<file path="src/rtl/variable_pkg.sv">
// Shared game constants: power-bar placement per player, direction/state enums and bar colours.
package variable_pkg;

  localparam int PKG_PLAYERS  = 2;
  localparam int PLAYER_IDX_W = 1;

  typedef enum logic {LEFT, RIGHT} dir_t;
  typedef enum logic [1:0] {IDLE, UP, DOWN, LOCKED} power_state_t;

  localparam logic [11:0] POWER_YPOS   = 12'd40;
  localparam logic [11:0] POWER_HEIGHT = 12'd8;

  // Player 0 grows leftwards from its anchor, player 1 rightwards.
  localparam logic [11:0] POWER_XPOS [PKG_PLAYERS] = '{12'd300, 12'd340};
  localparam dir_t        POWER_DIR  [PKG_PLAYERS] = '{LEFT, RIGHT};

  localparam logic [11:0] COLOR_GREEN  = 12'h2c2;
  localparam logic [11:0] COLOR_YELLOW = 12'hea2;
  localparam logic [11:0] COLOR_RED    = 12'he22;

endpackage

</file>
<file path="src/rtl/vga_if.sv">
// VGA timing + colour bundle passed between overlay stages.
interface vga_if;
  logic [10:0] vcount;
  logic        vsync;
  logic        vblnk;
  logic [10:0] hcount;
  logic        hsync;
  logic        hblnk;
  logic [11:0] rgb;

  modport in  (input  vcount, vsync, vblnk, hcount, hsync, hblnk, rgb);
  modport out (output vcount, vsync, vblnk, hcount, hsync, hblnk, rgb);
endinterface

</file>
<file path="src/rtl/power_meter_ctrl.sv">
// Frame-tick detection, step divider, ping-pong/lock FSM and latched shot power.
// power/power_valid are registered one cycle after the release is sampled.
module power_meter_ctrl
  import variable_pkg::*;
#(
  parameter int NUM_PLAYERS     = 2,
  parameter int POWER_W         = 5,
  parameter int FRAMES_PER_STEP = 2,
  parameter int HOLD_FRAMES     = 60,
  parameter int PW              = (NUM_PLAYERS > 1) ? $clog2(NUM_PLAYERS) : 1
) (
  input  logic               clk60MHz,
  input  logic               rst_n,
  input  logic               i_vblnk,
  input  logic               i_charge,
  input  logic [PW-1:0]      i_player,
  output logic [1:0]         o_state,
  output logic [PW-1:0]      o_player,
  output logic [POWER_W-1:0] o_value,
  output logic [POWER_W-1:0] o_power,
  output logic               o_power_valid
);

  localparam int DIV_W  = (FRAMES_PER_STEP > 1) ? $clog2(FRAMES_PER_STEP) : 1;
  localparam int HOLD_W = (HOLD_FRAMES > 1) ? $clog2(HOLD_FRAMES) : 1;
  localparam logic [DIV_W-1:0]   DIV_LAST  = DIV_W'(FRAMES_PER_STEP - 1);
  localparam logic [HOLD_W-1:0]  HOLD_LAST = HOLD_W'(HOLD_FRAMES - 1);
  localparam logic [POWER_W-1:0] CNT_MAX   = '1;

  power_state_t       r_state;
  logic               r_vblnk_d;
  logic [PW-1:0]      r_player;
  logic [POWER_W-1:0] r_cnt;
  logic [POWER_W-1:0] r_power;
  logic               r_power_valid;
  logic [DIV_W-1:0]   r_div;
  logic [HOLD_W-1:0]  r_hold;
  logic               r_armed;

  logic w_tick;
  logic w_step;
  logic w_abort;

  assign w_tick  = i_vblnk & ~r_vblnk_d;
  assign w_step  = w_tick && (r_div == DIV_LAST);
  // A player change or an out-of-range player drops any charge without a pulse.
  assign w_abort = (int'(i_player) >= NUM_PLAYERS) ||
                   ((i_player != r_player) && (r_state != IDLE));

  always_ff @(posedge clk60MHz or negedge rst_n) begin
    if (!rst_n) begin
      r_state       <= IDLE;
      r_vblnk_d     <= 1'b0;
      r_player      <= '0;
      r_cnt         <= '0;
      r_power       <= '0;
      r_power_valid <= 1'b0;
      r_div         <= '0;
      r_hold        <= '0;
      r_armed       <= 1'b0;
    end else begin
      r_vblnk_d     <= i_vblnk;
      r_player      <= i_player;
      r_power_valid <= 1'b0;
      if (w_tick) begin
        r_div <= (r_div == DIV_LAST) ? '0 : r_div + 1'b1;
      end

      if (w_abort) begin
        r_state <= IDLE;
        r_cnt   <= '0;
        r_div   <= '0;
        r_hold  <= '0;
      end else begin
        case (r_state)
          IDLE: begin
            r_cnt <= '0;
            if (!i_charge) begin
              r_armed <= 1'b1;
            end else if (r_armed) begin
              r_state <= UP;
              r_armed <= 1'b0;
              r_div   <= '0;
            end
          end
          UP, DOWN: begin
            // Release wins over a same-cycle step so the shown value is latched.
            if (!i_charge) begin
              r_state       <= LOCKED;
              r_power       <= r_cnt;
              r_power_valid <= 1'b1;
              r_hold        <= '0;
              r_div         <= '0;
            end else if (w_step) begin
              if (r_state == UP) begin
                if (r_cnt == CNT_MAX) begin
                  r_cnt   <= r_cnt - 1'b1;
                  r_state <= DOWN;
                  r_div   <= '0;
                end else begin
                  r_cnt <= r_cnt + 1'b1;
                end
              end else begin
                if (r_cnt == '0) begin
                  r_cnt   <= r_cnt + 1'b1;
                  r_state <= UP;
                  r_div   <= '0;
                end else begin
                  r_cnt <= r_cnt - 1'b1;
                end
              end
            end
          end
          LOCKED: begin
            if (w_tick) begin
              if (r_hold == HOLD_LAST) begin
                r_state <= IDLE;
                r_cnt   <= '0;
                r_hold  <= '0;
                r_div   <= '0;
              end else begin
                r_hold <= r_hold + 1'b1;
              end
            end
          end
          default: r_state <= IDLE;
        endcase
      end
    end
  end

  assign o_state       = r_state;
  assign o_player      = r_player;
  assign o_value       = (r_state == LOCKED) ? r_power : r_cnt;
  assign o_power       = r_power;
  assign o_power_valid = r_power_valid;

endmodule

</file>
<file path="src/rtl/power_meter_draw.sv">
// Shot-power meter overlay: charge FSM plus per-player power bar, 1-cycle video latency.
// POWER_GRADIENT_EN selects a value-dependent bar colour; otherwise the bar is solid yellow.
module power_meter_draw
  import variable_pkg::*;
#(
  parameter int NUM_PLAYERS     = 2,
  parameter int POWER_W         = 5,
  parameter int STEP_PX         = 4,
  parameter int FRAMES_PER_STEP = 2,
  parameter int HOLD_FRAMES     = 60,
  localparam int PW             = (NUM_PLAYERS > 1) ? $clog2(NUM_PLAYERS) : 1
) (
  input  logic               clk60MHz,
  input  logic               rst_n,
  input  logic               charge,
  input  logic [PW-1:0]      current_player,
  output logic [POWER_W-1:0] power,
  output logic               power_valid,
  vga_if.in                  in,
  vga_if.out                 out
);

  logic [1:0]              w_state;
  logic [PW-1:0]           w_player;
  logic [POWER_W-1:0]      w_value;
  logic [PLAYER_IDX_W-1:0] w_pidx;
  logic [11:0]             w_width;
  logic [11:0]             w_xpos;
  logic [11:0]             w_left;
  logic [12:0]             w_right;
  logic [11:0]             w_x;
  logic [11:0]             w_y;
  logic                    w_in_x;
  logic                    w_in_y;
  logic                    w_draw;
  logic [11:0]             w_colour;

  power_meter_ctrl #(
    .NUM_PLAYERS     (NUM_PLAYERS),
    .POWER_W         (POWER_W),
    .FRAMES_PER_STEP (FRAMES_PER_STEP),
    .HOLD_FRAMES     (HOLD_FRAMES),
    .PW              (PW)
  ) u_ctrl (
    .clk60MHz      (clk60MHz),
    .rst_n         (rst_n),
    .i_vblnk       (in.vblnk),
    .i_charge      (charge),
    .i_player      (current_player),
    .o_state       (w_state),
    .o_player      (w_player),
    .o_value       (w_value),
    .o_power       (power),
    .o_power_valid (power_valid)
  );

  assign w_pidx = PLAYER_IDX_W'(w_player);

  always_comb begin
    w_xpos  = POWER_XPOS[w_pidx];
    w_width = 12'(w_value) * 12'(STEP_PX);
    w_x     = {1'b0, in.hcount};
    w_y     = {1'b0, in.vcount};
    // Left-growing bars clamp at column 0 instead of wrapping.
    w_left  = (w_xpos >= w_width) ? (w_xpos - w_width) : 12'd0;
    w_right = {1'b0, w_xpos} + {1'b0, w_width};
    w_in_y  = (w_y >= POWER_YPOS) && (w_y <= POWER_YPOS + POWER_HEIGHT);
    if (POWER_DIR[w_pidx] == LEFT) begin
      w_in_x = (w_x >= w_left) && (w_x <= w_xpos);
    end else begin
      w_in_x = (w_x >= w_xpos) && ({1'b0, w_x} <= w_right);
    end
    w_draw = (w_state != IDLE) && w_in_x && w_in_y && !in.hblnk && !in.vblnk;
  end

`ifdef POWER_GRADIENT_EN
  localparam int POWER_MAX = 2**POWER_W - 1;
  localparam logic [POWER_W-1:0] GRAD_LO = POWER_W'(POWER_MAX / 3);
  localparam logic [POWER_W-1:0] GRAD_HI = POWER_W'(2 * POWER_MAX / 3);

  always_comb begin
    w_colour = COLOR_RED;
    if (w_value <= GRAD_LO) begin
      w_colour = COLOR_GREEN;
    end else if (w_value <= GRAD_HI) begin
      w_colour = COLOR_YELLOW;
    end
  end
`else
  assign w_colour = COLOR_YELLOW;
`endif

  always_ff @(posedge clk60MHz or negedge rst_n) begin
    if (!rst_n) begin
      out.vcount <= '0;
      out.vsync  <= 1'b0;
      out.vblnk  <= 1'b0;
      out.hcount <= '0;
      out.hsync  <= 1'b0;
      out.hblnk  <= 1'b0;
      out.rgb    <= '0;
    end else begin
      out.vcount <= in.vcount;
      out.vsync  <= in.vsync;
      out.vblnk  <= in.vblnk;
      out.hcount <= in.hcount;
      out.hsync  <= in.hsync;
      out.hblnk  <= in.hblnk;
      out.rgb    <= w_draw ? w_colour : in.rgb;
    end
  end

endmodule

</file>
<file path="src/flat_wrapper.sv">
// flat-port wrapper written by rule: the top's interface ports become plain ports
module power_meter_draw_flat import variable_pkg::*;
#(
  parameter int NUM_PLAYERS     = 2,
  parameter int POWER_W         = 5,
  parameter int STEP_PX         = 4,
  parameter int FRAMES_PER_STEP = 2,
  parameter int HOLD_FRAMES     = 60,
  localparam int PW             = (NUM_PLAYERS > 1) ? $clog2(NUM_PLAYERS) : 1
)
  (clk60MHz, rst_n, charge, current_player, power, power_valid, in_vcount, in_vsync, in_vblnk, in_hcount, in_hsync, in_hblnk, in_rgb, out_vcount, out_vsync, out_vblnk, out_hcount, out_hsync, out_hblnk, out_rgb);
  vga_if in_i ();
  vga_if out_i ();
  input  logic clk60MHz;
  input  logic rst_n;
  input  logic charge;
  input  logic [PW-1:0] current_player;
  output logic [POWER_W-1:0] power;
  output logic power_valid;
  input wire logic [$bits(in_i.vcount)-1:0] in_vcount;
  input wire logic [$bits(in_i.vsync)-1:0] in_vsync;
  input wire logic [$bits(in_i.vblnk)-1:0] in_vblnk;
  input wire logic [$bits(in_i.hcount)-1:0] in_hcount;
  input wire logic [$bits(in_i.hsync)-1:0] in_hsync;
  input wire logic [$bits(in_i.hblnk)-1:0] in_hblnk;
  input wire logic [$bits(in_i.rgb)-1:0] in_rgb;
  output wire logic [$bits(out_i.vcount)-1:0] out_vcount;
  output wire logic [$bits(out_i.vsync)-1:0] out_vsync;
  output wire logic [$bits(out_i.vblnk)-1:0] out_vblnk;
  output wire logic [$bits(out_i.hcount)-1:0] out_hcount;
  output wire logic [$bits(out_i.hsync)-1:0] out_hsync;
  output wire logic [$bits(out_i.hblnk)-1:0] out_hblnk;
  output wire logic [$bits(out_i.rgb)-1:0] out_rgb;
  assign in_i.vcount = in_vcount;
  assign in_i.vsync = in_vsync;
  assign in_i.vblnk = in_vblnk;
  assign in_i.hcount = in_hcount;
  assign in_i.hsync = in_hsync;
  assign in_i.hblnk = in_hblnk;
  assign in_i.rgb = in_rgb;
  assign out_vcount = out_i.vcount;
  assign out_vsync = out_i.vsync;
  assign out_vblnk = out_i.vblnk;
  assign out_hcount = out_i.hcount;
  assign out_hsync = out_i.hsync;
  assign out_hblnk = out_i.hblnk;
  assign out_rgb = out_i.rgb;
  power_meter_draw #(.NUM_PLAYERS(NUM_PLAYERS), .POWER_W(POWER_W), .STEP_PX(STEP_PX), .FRAMES_PER_STEP(FRAMES_PER_STEP), .HOLD_FRAMES(HOLD_FRAMES)) u_core (.clk60MHz(clk60MHz), .rst_n(rst_n), .charge(charge), .current_player(current_player), .power(power), .power_valid(power_valid), .in(in_i), .out(out_i));
endmodule
</file>
<file path="config.mk">
export PLATFORM = asap7
export DESIGN_NAME = power_meter_draw_flat
export DESIGN_NICKNAME = d
export VERILOG_FILES = /design/src/rtl/variable_pkg.sv /design/src/rtl/vga_if.sv /design/src/rtl/power_meter_ctrl.sv /design/src/rtl/power_meter_draw.sv /design/src/flat_wrapper.sv
export SDC_FILE = /design/constraint.sdc
export NUM_CORES = 1
export LEC_CHECK = 0
export ABC_AREA = 0
export BUFFER_PORTS_ARGS = -buffer_cell BUFx2_ASAP7_75t_R
export CORE_MARGIN = 1
export CORE_UTILIZATION = 50
export CORNER = TC
export CTS_BUF_LIST = BUFx4_ASAP7_75t_R
export CTS_CLUSTER_SIZE = 24
export DETAILED_ROUTE_END_ITERATION = 16
export PLACE_DENSITY = 0.75
export SLEW_MARGIN = 20
export SYNTH_ARGS = -nofsm -noshare
export SYNTH_HDL_FRONTEND = slang
export SYNTH_SLANG_ARGS = --single-unit
</file>
<file path="constraint.sdc">
# times in ps, capacitances in fF
create_clock -name clk60MHz -period 610 [get_ports clk60MHz]
set_input_delay 122 -clock clk60MHz [delete_from_list [all_inputs] [get_ports clk60MHz]]
set_output_delay 122 -clock clk60MHz [all_outputs]
set_load 3 [all_outputs]
</file>
==> results of run 1 <==
==> layer usage <==
layer / vias up / part of all wire, %
M7: - / 0
M6: 0 / 0
M5: 0 / 4.6
M4: 56 / 9.9
M3: 221 / 51
M2: 2076 / 35
M1: 1467 / -
==> cell usage in the layout (no fill, tap or decap), drive strengths merged, types with 2 or more instances in the layout <==
| master | synthesis | routed |
|---|---|---|
| OA21 | 24 | 24 |
| OR4 | 12 | 12 |
| NOR2 | 9 | 9 |
| INV | 67 | 73 |
| AND3 | 18 | 18 |
| OR3 | 20 | 20 |
| TIEHI | 1 | 60 |
| OA22 | 2 | 2 |
| OR2 | 10 | 10 |
| OA211 | 12 | 12 |
| XOR2 | 7 | 7 |
| AO21 | 26 | 26 |
| AO221 | 5 | 5 |
| OAI21 | 4 | 4 |
| FA | 3 | 3 |
| OR5 | 4 | 4 |
| AOI211 | 4 | 4 |
| BUF | 19 | 99 |
| AOI21 | 7 | 7 |
| NAND2 | 16 | 16 |
| MAJ | 3 | 3 |
| AOI221 | 2 | 2 |
| NAND3 | 3 | 3 |
| XNOR2 | 8 | 8 |
| AND2 | 12 | 12 |
| AO211 | 2 | 2 |
| AND4 | 3 | 3 |
| DFFASRHQN | 60 | 60 |
| AO32 | 2 | 2 |
==> power by group <==
group	internal [W]	leakage [nW]	total [W]	switching [W]
registers	0.000114	10.4	0.000134	0.0000194
logic	0.000113	29.0	0.000234	0.000121
clock network	0.0000336	1.76	0.0000783	0.0000447
total	0.000261	41.1	0.000446	0.000185
==> path summary, 6_finish.rpt <==
path                       slack (ps)                      from  depth (start not counted)                      end
min in group asynchronous          83                     rst_n                          1         u_core.out.hsync
min reg2reg                        73   u_core.u_ctrl.r_hold[4]                          2  u_core.u_ctrl.r_hold[4]
max in group asynchronous         480                     rst_n                          1   u_core.u_ctrl.o_player
max reg2reg                        95  u_core.u_ctrl.o_state[0]                         13        u_core.out.rgb[3]
max                                95  u_core.u_ctrl.o_state[0]                         13        u_core.out.rgb[3]
min                                58                  in_vsync                          1         u_core.out.vsync
==> registers in the layout (all words and copies together), names as in the netlist, 2 cells and up <==
signal	cells
u_core.out.vcount	11
u_core.out.rgb	12
u_core.u_ctrl.o_state	2
u_core.u_ctrl.r_cnt	5
u_core.out.hcount	11
u_core.u_ctrl.r_hold	6
u_core.u_ctrl.o_power	5
==> per-stage QoR <==
stage	area, um2	setup WS (ps)	cells	hold WS [ps]	total power (W)
4_1_cts	62.84	95.19	589	57.09	0.0004478
3_3_place_gp	61.32	107.8	573	73.56	0.0003677
2_1_floorplan	54.35	126.8	429	70.47	0.0003426
3_5_place_dp	61.32	98.06	573	72.97	0.0003700
5_1_grt	62.85	74.09	589	53.35	0.0004652
6_report	62.85	95.48	589	57.95	0.0004463
==> logic make-up (layout without fill, tap and decap cells) <==
logic type / Yosys count / count (layout) / share of synthesized area, %
AOI/OAI and AO/OA: 94 / 94 / 20.90
xor gates and xnor gates: 15 / 15 / 4.647
adders and majority gates: 6 / 6 / 1.943
buffers and inverters: 86 / 172 / 9.012
DFF: 60 / 60 / 43.93
other: 1 / 60 / 0.08448
and+or+nand+nor: 108 / 108 / 19.49
==> final cells by class <==
type,instances,share of cell area (%)
clock buffer,10,1.624
clock inverter,6,0.7887
inverter,67,4.662
multi-input combinational,223,38.69
sequential,60,36.19
tap,74,3.433
tie,60,4.175
timing repair buffer,89,10.44
==> worst max-delay path: stages (launching register included) <==
cell         delay, ps
DFFASRHQNx1         81
BUFx3               42
OA21x2              30
AO21x1              32
INVx1               20
FAx1                35
OA211x2             54
AOI21x1             17
AOI211x1            21
OR4x1               44
OAI21x1             20
AO211x2             30
AO221x2             40
AND3x1              28
==> summary.md, run 1 <==
| Metric | Value |
|---|---|
| Status | `complete, no violations` |
| Chip Width | `12.18 um` |
| Gpl congestion | `~0.53` |
| Via density per instance | `6.486` |
| Number of I/O port buffers | `between 80 and 90` |
| WP data required | `655 ps` |
| Ys Warns | `1` |
| CTS tree | `built` |
| Tcrit/Tclk final | `roughly 84%` |
| First-pass GRT wire length | `1.639 mm` |
| Layout cell share with drive strength beyond 1 | `between 30% and 40%` |
| Initial Util | `between 50% and 60%` |
| GR Util M4 | `2.486%` |
| H-tree levels | `3` |
| WL M2 | `346 um` |
| Max clock buf depth | `2` |
| ANT cells | `0` |
| Avg Inst Size Synth | `0.1399 um2` |
| Area taken by multi-input logic gates | `about 24 um2` |
| Unrepaired setup endpoints after global routing | `false` |
| # hold bufs at CTS | `0` |
| Area leader, netlist | `DFFASRHQNx1` |
| Crit-path max FO | `16` |
| Die Height | `between 10 and 15 um` |
| Number of CTS-inserted buffers | `9` |
| Critical Path Start Type | `flop` |
| DR WL M4 | `99 um` |
| Sequential cell area | `roughly 23 um2` |
| Seq/Total Area, Yosys | `43.93%` |
| CTS Sinks | `60` |
| CP Class | `flop to flop` |
| Synth area leaders | `DFFASRHQNx1, INVx1, OA21x2, AO21x1, OR3x1` |
| Slew HR | `43.80%` |
| Top FF cell, synth | `DFFASRHQNx1` |
| Worst vdd ir | `2.132 mV` |
| Power Dens Cells | `7100 mW/mm2` |
| Top cell type's share of synthesized area | `43.93%` |
| Hold Crit Class | `input port to flop` |
| Largest net degree at the start of global routing | `61` |
| Die area | `148.2 um2` |
| DR pass1 iterations | `3` |
| Cts repair resizes | `0` |
| Post-Syn Area | `roughly 52 um2` |
| Total global routing track utilization | `8.420%` |
| Num rows | `37` |
| Worst path arrival time | `~560 ps` |
| WL final | `996 um` |
| GR Util M3 | `17.74%` |
| Cell variety after synth | `39` |
| Root Driver | `BUFx4` |
| Post-synth top cells | `INVx1, DFFASRHQNx1, AO21x1, OA21x2, OR3x1` |
| Final setup viols | `0` |
| CP Capture Type | `flop` |
| M2 usage | `between 15 and 20%` |
| Final Max Slew Viols | `0` |
| CTS clk-pin slew, worst paths | `about 22 ps` |
| Total gr overflow | `0` |
| Vias in the first global route | `3546` |
| Post-synthesis register bit count | `60` |
| Count leader, synth | `INVx1` |
| Slew @ Worst Pin | `around 180 ps` |
| F_max | `1.944 GHz` |
| Crit path time final | `514.5 ps` |
| Final ANT Viol Nets | `0` |
| Io pins | `86` |
| Core Footprint | `100.9 um2` |
| Ys async rst share | `100.0%` |
| Leak pwr | `41.13 nW` |
| Routed wl M3 | `504 um` |
| Top Usage Layer GRT | `M2` |
| Worst Skew | `4.725 ps` |
| Synth-to-Final Area Change | `21.40%` |
| Cells after synthesis | `370` |
| Net count, final | `between 500 and 600` |
| Layout fillers | `552` |
| WL per Instance | `1.691 um` |
| Final hold viol count | `0` |
| Initial DRC Count | `93` |
| Core Util, Final | `62.31%` |
| Worst-Skew Late Latency | `between 60 and 70 ps` |
| Final setup TNS | `0 ps` |
| DRC | `0` |
| Post-CTS Setup Bufs | `0` |
| HPWL Detailed | `787.6 um` |
| Maximum Capacitance Violations | `0` |
| Total number of vias | `3820` |
(Power assumes the default switching activity.)
==> run 2: changes to the inputs <==
==> constraint.sdc (replaced) <==
# times in ps, capacitances in fF
create_clock -name clk60MHz -period 480 [get_ports clk60MHz]
set_input_delay 96 -clock clk60MHz [delete_from_list [all_inputs] [get_ports clk60MHz]]
set_output_delay 96 -clock clk60MHz [all_outputs]
set_load 3 [all_outputs]
==> summary.md, run 2 (same netlist as run 1, synthesis figures left out) <==
| Metric | Value |
|---|---|
| Tcrit/Tclk final | `97.99% (+14 points)` |
| FF-to-FF Start | `u_core.u_ctrl.o_state[1]` |
| Largest Register | `u_core.out.rgb` |
| Commonest non-fill, non-tap cell in the layout | `BUFx2` |
| Area taken by multi-input logic gates | `24.32 um2 (unchanged)` |
| Most frequent cells in the layout | `BUFx2, INVx1, DFFASRHQNx1, TIEHIx1, AO21x1` |
| Pwr Total | `0.0005997 W (+34%)` |
| DRC | `0 (unchanged)` |
| Regs by FF count | `u_core.out.rgb (12), u_core.out.hcount (11), u_core.out.vcount (11)` |
| Reg-to-Reg End | `u_core.out.rgb[4]` |
| DR pass1 iterations | `4 (+1)` |
| Worst hold stages | `1 (unchanged)` |
| CTS Sinks | `60 (unchanged)` |
| First-pass GRT wire length | `1.669 mm (+1.8%)` |
| WL per Instance | `1.674 um (-0.99%)` |
| Net count, final | `577 (+4.0%)` |
| Buf/Inv on CP | `2 (unchanged)` |
| Chip Width | `12.18 um (unchanged)` |
| Via density per instance | `6.340 (-2.2%)` |
| Final setup viols | `0 (unchanged)` |
| Critical Path Slowest Stage Cell | `DFFASRHQNx1` |
| Number of I/O port buffers | `85 (unchanged)` |
| Initial DRC Count | `96 (+3.2%)` |
| Gpl congestion | `0.5378 (+2.0%)` |
| Final hold slack | `31.44 ps (-26.51 ps)` |
| Num rows | `37 (unchanged)` |
| Crit path time final | `470.4 ps (-44.17 ps)` |
| Io pins | `86 (unchanged)` |
| Worst reg2reg setup slack | `10 ps (-86 ps)` |
| Layout fillers | `565 (+2.4%)` |
| Slew @ Worst Pin | `217.9 ps (+38.09 ps)` |
| Root Driver | `BUFx4` |
| Unrepaired setup endpoints after global routing | `true` |
| Top cell family by delay on the critical path | `compound AO/OA/AOI/OAI gates` |
| Min-Delay Startpoint | `in_hsync` |
| ANT cells | `0 (unchanged)` |
| Worst vdd ir | `2.866 mV (+34%)` |
| Largest net degree at the start of global routing | `47 (-23%)` |
| Worst Skew | `3.833 ps (-0.8921 ps)` |
| Final ANT Viol Nets | `0 (unchanged)` |
| Sequential cell area | `22.74 um2 (unchanged)` |
| CTS clk-pin slew, worst paths | `23 ps (about the same)` |
| Final hold viol count | `0 (unchanged)` |
| Crit-path cells | `BUFx3, NOR2x2, BUFx6f, AOI21x1, FAx1, OA211x2, AOI21x1, AOI211x1, OR4x1, OAI21x1, AO211x2, AO221x2, AND3x1` |
| CP Capture Type | `flop` |
| Critical Path Start Type | `flop` |
| Max clock buf depth | `2 (unchanged)` |
| H-tree levels | `3 (unchanged)` |
| Core Util, Final | `64.52% (+2.2 points)` |
| # hold bufs at CTS | `0 (unchanged)` |
| Power Dens Cells | `9215 mW/mm2 (+30%)` |
| Die area | `148.2 um2 (unchanged)` |
| Clock power share | `17.0% (-0.5 points)` |
| Number of CTS-inserted buffers | `9 (unchanged)` |
| Final Max Slew Viols | `0 (unchanged)` |
| Routed wl M3 | `516 um (+2.4%)` |
| Comb power frac | `55.3% (+2.8 points)` |
| Layout cell share with drive strength beyond 1 | `39.11% (+2.6 points)` |
| Largest register FFs | `12 (unchanged)` |
| Placed insts | `585 (+2.1%)` |
| Maximum Capacitance Violations | `0 (unchanged)` |
| F_max | `2.126 GHz (+9.4%)` |
| Worst Hold End | `u_core.out.hsync` |
| Internal | `0.0003529 W (+35%)` |
| HPWL Detailed | `805.7 um (+2.3%)` |
| Crit-path max FO | `6 (-10)` |
| Vias in the first global route | `3595 (+1.4%)` |
| Slowest stage delay, CP | `71 ps (-11 ps)` |
| Die Height | `12.18 um (unchanged)` |
| CTS tree | `built` |
| WP data required | `524 ps (-130 ps)` |
| Core Footprint | `100.9 um2 (unchanged)` |
| Worst-Skew Late Latency | `62 ps (about the same)` |
| Total global routing track utilization | `8.574% (+0.15 points)` |
| Slew HR | `31.90% (-12 points)` |
| Leak pwr | `44.60 nW (+8.4%)` |
| Worst path arrival time | `515 ps (-44 ps)` |
| Reg power frac | `27.6% (-2.4 points)` |
| WL M2 | `358 um (+3.5%)` |
| Reg2Reg Depth | `13 (unchanged)` |
| Cell mode on critical path | `AOI21x1` |
| Total gr overflow | `0 (unchanged)` |
| Switching share of power | `41.14% (-0.31 points)` |
| Synth-to-Final Area Change | `25.71%` |
| CP Class | `flop to flop` |
| Final setup TNS | `0 ps (unchanged)` |
| Initial Util | `51.32% (unchanged)` |
| DR WL M4 | `102 um (+3.0%)` |
| Hold Crit Class | `input port to flop` |
| WL final | `1.023 mm (+2.7%)` |
| Total number of vias | `3874 (+1.4%)` |
| Switching power of the nets | `0.0002468 W (+33%)` |
| Status | `complete, no violations` |
| Layout Cells excl Fill | `611 (+3.7%)` |
[run 2: cell count changes in the layout (fill, tap and decap cells not counted), sizes merged]
| cell | before | now |
|---|---|---|
| BUF | 99 | 120 |
| CKINVDC | 0 | 1 |
[run 2: layout make-up]
cell class	count	area share, %
Clock buffer	9	1.411
Clock inverter	7	1.254
Inverter	67	4.503
Multi-Input combinational cell	223	37.37
Sequential cell	60	34.95
Tap cell	74	3.315
Tie cell	60	4.032
Timing Repair Buffer	111	13.17
[run 2: worst max-delay path by stage]
stage	startpoint	endpoint	slack, ps	depth (start not counted)
final	u_core.u_ctrl.o_state[1]	u_core.out.rgb[4]	10	13
after global routing	u_core.u_ctrl.o_state[1]	u_core.out.rgb[4]	-6	13
after floorplan	u_core.u_ctrl.o_state[1]	u_core.out.rgb[0]	1	13
after CTS	u_core.u_ctrl.o_state[1]	u_core.out.rgb[4]	4	12
after detailed placement	u_core.u_ctrl.o_state[0]	u_core.out.rgb[4]	-4	12
after global placement	u_core.u_ctrl.o_state[0]	u_core.out.rgb[0]	6	12
[run 2: what timing repair did]
action,in CTS,in global routing
pin swaps,0,8
setup buffers,3,6
cloned,0,1
setup endpoints to repair,12,12
resized for setup,0,0
[run 2: stage by stage]
| stage | setup slack [ps] | area [um2] |
|---|---|---|
| CTS | 4.268 | 64.49 |
| finish | 9.644 | 65.09 |
| global placement | 6.491 | 62.49 |
| detailed placement | -4.003 | 62.49 |
| floorplan | 1.487 | 54.35 |
| global route | -5.742 | 65.09 |
[run 2: power groups by stage]
stage                     Clock, W  Combinational (W)  Sequential [W]
after floorplan                  0           0.000271        0.000164
after global placement           0           0.000312        0.000171
after detailed placement         0           0.000314        0.000171
after CTS                 0.000103           0.000322        0.000166
after global routing      0.000108           0.000347        0.000167
final                     0.000102           0.000332        0.000166
[run 2: metal layers]
| metal | global-route usage, % | part of all wire (%) | vias to the layer above |
|---|---|---|---|
| M5 | 3.344 | 4.5 | 0 |
| M2 | 18.37 | 35 | 2092 |
| M4 | 2.727 | 10 | 50 |
| M1 | - | - | 1511 |
| M7 | 0 | 0 | - |
| M6 | 0 | 0 | 0 |
| M3 | 17.66 | 50 | 221 |
==> run 3: changes to the inputs <==
--- a/config.mk
+++ b/config.mk
@@ -7,14 +7,15 @@
 export LEC_CHECK = 0
 export ABC_AREA = 0
 export BUFFER_PORTS_ARGS = -buffer_cell BUFx2_ASAP7_75t_R
+export CELL_PAD_IN_SITES_DETAIL_PLACEMENT = 1
+export CELL_PAD_IN_SITES_GLOBAL_PLACEMENT = 1
 export CORE_MARGIN = 1
-export CORE_UTILIZATION = 50
+export CORE_UTILIZATION = 45
 export CORNER = TC
 export CTS_BUF_LIST = BUFx4_ASAP7_75t_R
 export CTS_CLUSTER_SIZE = 24
 export DETAILED_ROUTE_END_ITERATION = 16
-export PLACE_DENSITY = 0.75
-export SLEW_MARGIN = 20
+export PLACE_DENSITY_LB_ADDON = 0.1
 export SYNTH_ARGS = -nofsm -noshare
 export SYNTH_HDL_FRONTEND = slang
 export SYNTH_SLANG_ARGS = --single-unit
==> summary.md, run 3 (same netlist as run 1, synthesis figures left out) <==
| Metric | Value |
|---|---|
| Gpl congestion | `0.5194 (-3.4%)` |
| Layout fillers | `844 (+49%)` |
| DR pass1 iterations | `2 (-2)` |
| First-pass GRT wire length | `1.855 mm (+11%)` |
| Maximum Capacitance Violations | `0 (unchanged)` |
| Largest net degree at the start of global routing | `61 (+30%)` |
| Final setup viols | `0 (unchanged)` |
| Synth-to-Final Area Change | `24.33%` |
| Die area | `162.0 um2 (+9.3%)` |
| Commonest non-fill, non-tap cell in the layout | `BUFx2` |
| Crit-path max FO | `7 (+1)` |
| Dpl cell area | `62.23 um2 (-0.42%)` |
| Initial Util | `45.99% (-5.3 points)` |
| Total number of vias | `3896 (+0.57%)` |
| Post-route setup slack | `10.05 ps (+0.4096 ps)` |
| Regs by FF count | `u_core.out.rgb (12), u_core.out.hcount (11), u_core.out.vcount (11)` |
| Total global routing track utilization | `8.712% (+0.14 points)` |
| Largest register FFs | `12 (unchanged)` |
| Power Dens Cells | `9194 mW/mm2 (-0.23%)` |
| Routed wl M3 | `596 um (+16%)` |
| Number of I/O port buffers | `85 (unchanged)` |
| F_max | `2.128 GHz (about the same)` |
| Area taken by multi-input logic gates | `24.32 um2 (unchanged)` |
| Final instance area | `64.37 um2 (-1.1%)` |
| Worst path arrival time | `512 ps (-2 ps)` |
| Chip Width | `12.73 um (+4.5%)` |
| Tcrit/Tclk final | `97.91% (about the same)` |
| Final hold slack | `34.37 ps (+2.928 ps)` |
| Io pins | `86 (unchanged)` |
| WL M2 | `382 um (+6.7%)` |
| Hold Crit Class | `input port to flop` |
| ANT cells | `0 (unchanged)` |
| Num rows | `39 (+5.4%)` |
| Core Footprint | `112.6 um2 (+12%)` |
| CP Class | `flop to flop` |
| H-tree levels | `3 (unchanged)` |
| Leak pwr | `43.42 nW (-2.6%)` |
| Critical Path Start Type | `flop` |
| DRC | `0 (unchanged)` |
| Pwr Total | `0.0005918 W (-1.3%)` |
| Initial DRC Count | `64 (-33%)` |
| Final Max Slew Viols | `0 (unchanged)` |
| Slew HR | `17.44% (-14 points)` |
| Status | `complete, no violations` |
| Final ANT Viol Nets | `0 (unchanged)` |
| Most frequent cells in the layout | `BUFx2, INVx1, DFFASRHQNx1, TIEHIx1, AO21x1` |
| Max clock buf depth | `2 (unchanged)` |
| Largest Register | `u_core.out.rgb` |
| Layout cell share with drive strength beyond 1 | `38.42% (-0.69 points)` |
| Net count, final | `571 (-1.0%)` |
| WP data required | `522 ps (-2 ps)` |
| Sequential cell area | `22.74 um2 (unchanged)` |
| Final hold viol count | `0 (unchanged)` |
| Worst-Skew Late Latency | `61 ps (-2 ps)` |
| Die Height | `12.73 um (+4.5%)` |
| Worst vdd ir | `2.958 mV (+3.2%)` |
| Total gr overflow | `0 (unchanged)` |
| Worst Skew | `4.118 ps (+0.2847 ps)` |
| Slew @ Worst Pin | `264.2 ps (+46.29 ps)` |
| CP Capture Type | `flop` |
| Place WS | `0.7383 ps (+4.741 ps)` |
| CTS tree | `built` |
| CTS Sinks | `60 (unchanged)` |
| WL final | `1.115 mm (+9.0%)` |
| Vias in the first global route | `3830 (+6.5%)` |
| Root Driver | `BUFx4` |
| DR WL M4 | `82 um (-20%)` |
| HPWL Detailed | `881.1 um (+9.4%)` |
| WL per Instance | `1.831 um (+9.4%)` |
| Via density per instance | `6.397 (+0.90%)` |
| Crit path time final | `469.9 ps (-0.4096 ps)` |
| Final setup TNS | `0 ps (unchanged)` |
| Number of CTS-inserted buffers | `9 (unchanged)` |
| CTS clk-pin slew, worst paths | `21 ps (-2 ps)` |
-- run 3: critical path: stages (launching register included) --
cell	delay, ps
DFFASRHQNx1	64
BUFx6f	26
NOR2x2	18
AO21x1	28
INVx1	15
FAx1	44
BUFx3	32
XNOR2x2	34
XNOR2x2	30
AND2x2	24
OR5x1	46
AO211x2	28
AOI221x1	34
OR3x1	26
-- run 3: routing by layer --
layer / up-vias / part of all wire [%] / GRT usage, %
M7: - / 0 / 0
M6: 0 / 0 / 0
M5: 0 / 4.8 / 2.799
M4: 69 / 7.4 / 3.076
M3: 180 / 53 / 19.19
M2: 2148 / 34 / 17.33
M1: 1499 / - / -
-- run 3: worst paths after layout --
path                                           from                       to  slack (ps)  cells past startpoint
setup / recovery           u_core.u_ctrl.o_state[1]        u_core.out.rgb[7]          10                     13
hold / removal                             in_hsync         u_core.out.hsync          34                      1
setup reg to reg           u_core.u_ctrl.o_state[1]        u_core.out.rgb[7]          10                     13
hold reg to reg             u_core.u_ctrl.r_hold[4]  u_core.u_ctrl.r_hold[4]          74                      2
max in group asynchronous                     rst_n   u_core.u_ctrl.r_cnt[0]         341                      1
min in group asynchronous                     rst_n     u_core.out.vcount[3]          82                      1
-- run 3: timing repair --
action | in CTS | in global routing
pin swaps | 0 | 4
cloned | 0 | 0
endpoints found under the setup margin | 6 | 12
gates resized for setup | 0 | 2
hold buffers | 0 | 0
setup buffers | 1 | 6
-- run 3: layout make-up --
type | instances | share of cell area [%]
clock inverter | 6 | 0.6116
multi-input combinational | 223 | 37.78
tie | 60 | 4.077
sequential | 60 | 35.33
tap | 78 | 3.533
clock buffer | 10 | 1.586
timing repair buffer | 105 | 12.53
inverter | 67 | 4.553
-- run 3: per-stage QoR --
step           std cells  utilization [%]
2_1_floorplan        429                -
3_3_place_gp         586            55.27
3_5_place_dp         586            55.27
4_1_cts              603            56.60
5_1_grt              609            57.17
6_report             609            57.17
-- run 3: report_power, final --
group          leakage [nW]  switching (W)  internal, W  total [W]
clock network          1.58      0.0000536    0.0000411  0.0000947
logic                  31.5       0.000170     0.000164   0.000334
registers              10.4      0.0000176     0.000145   0.000163
total                  43.4       0.000241     0.000351   0.000592
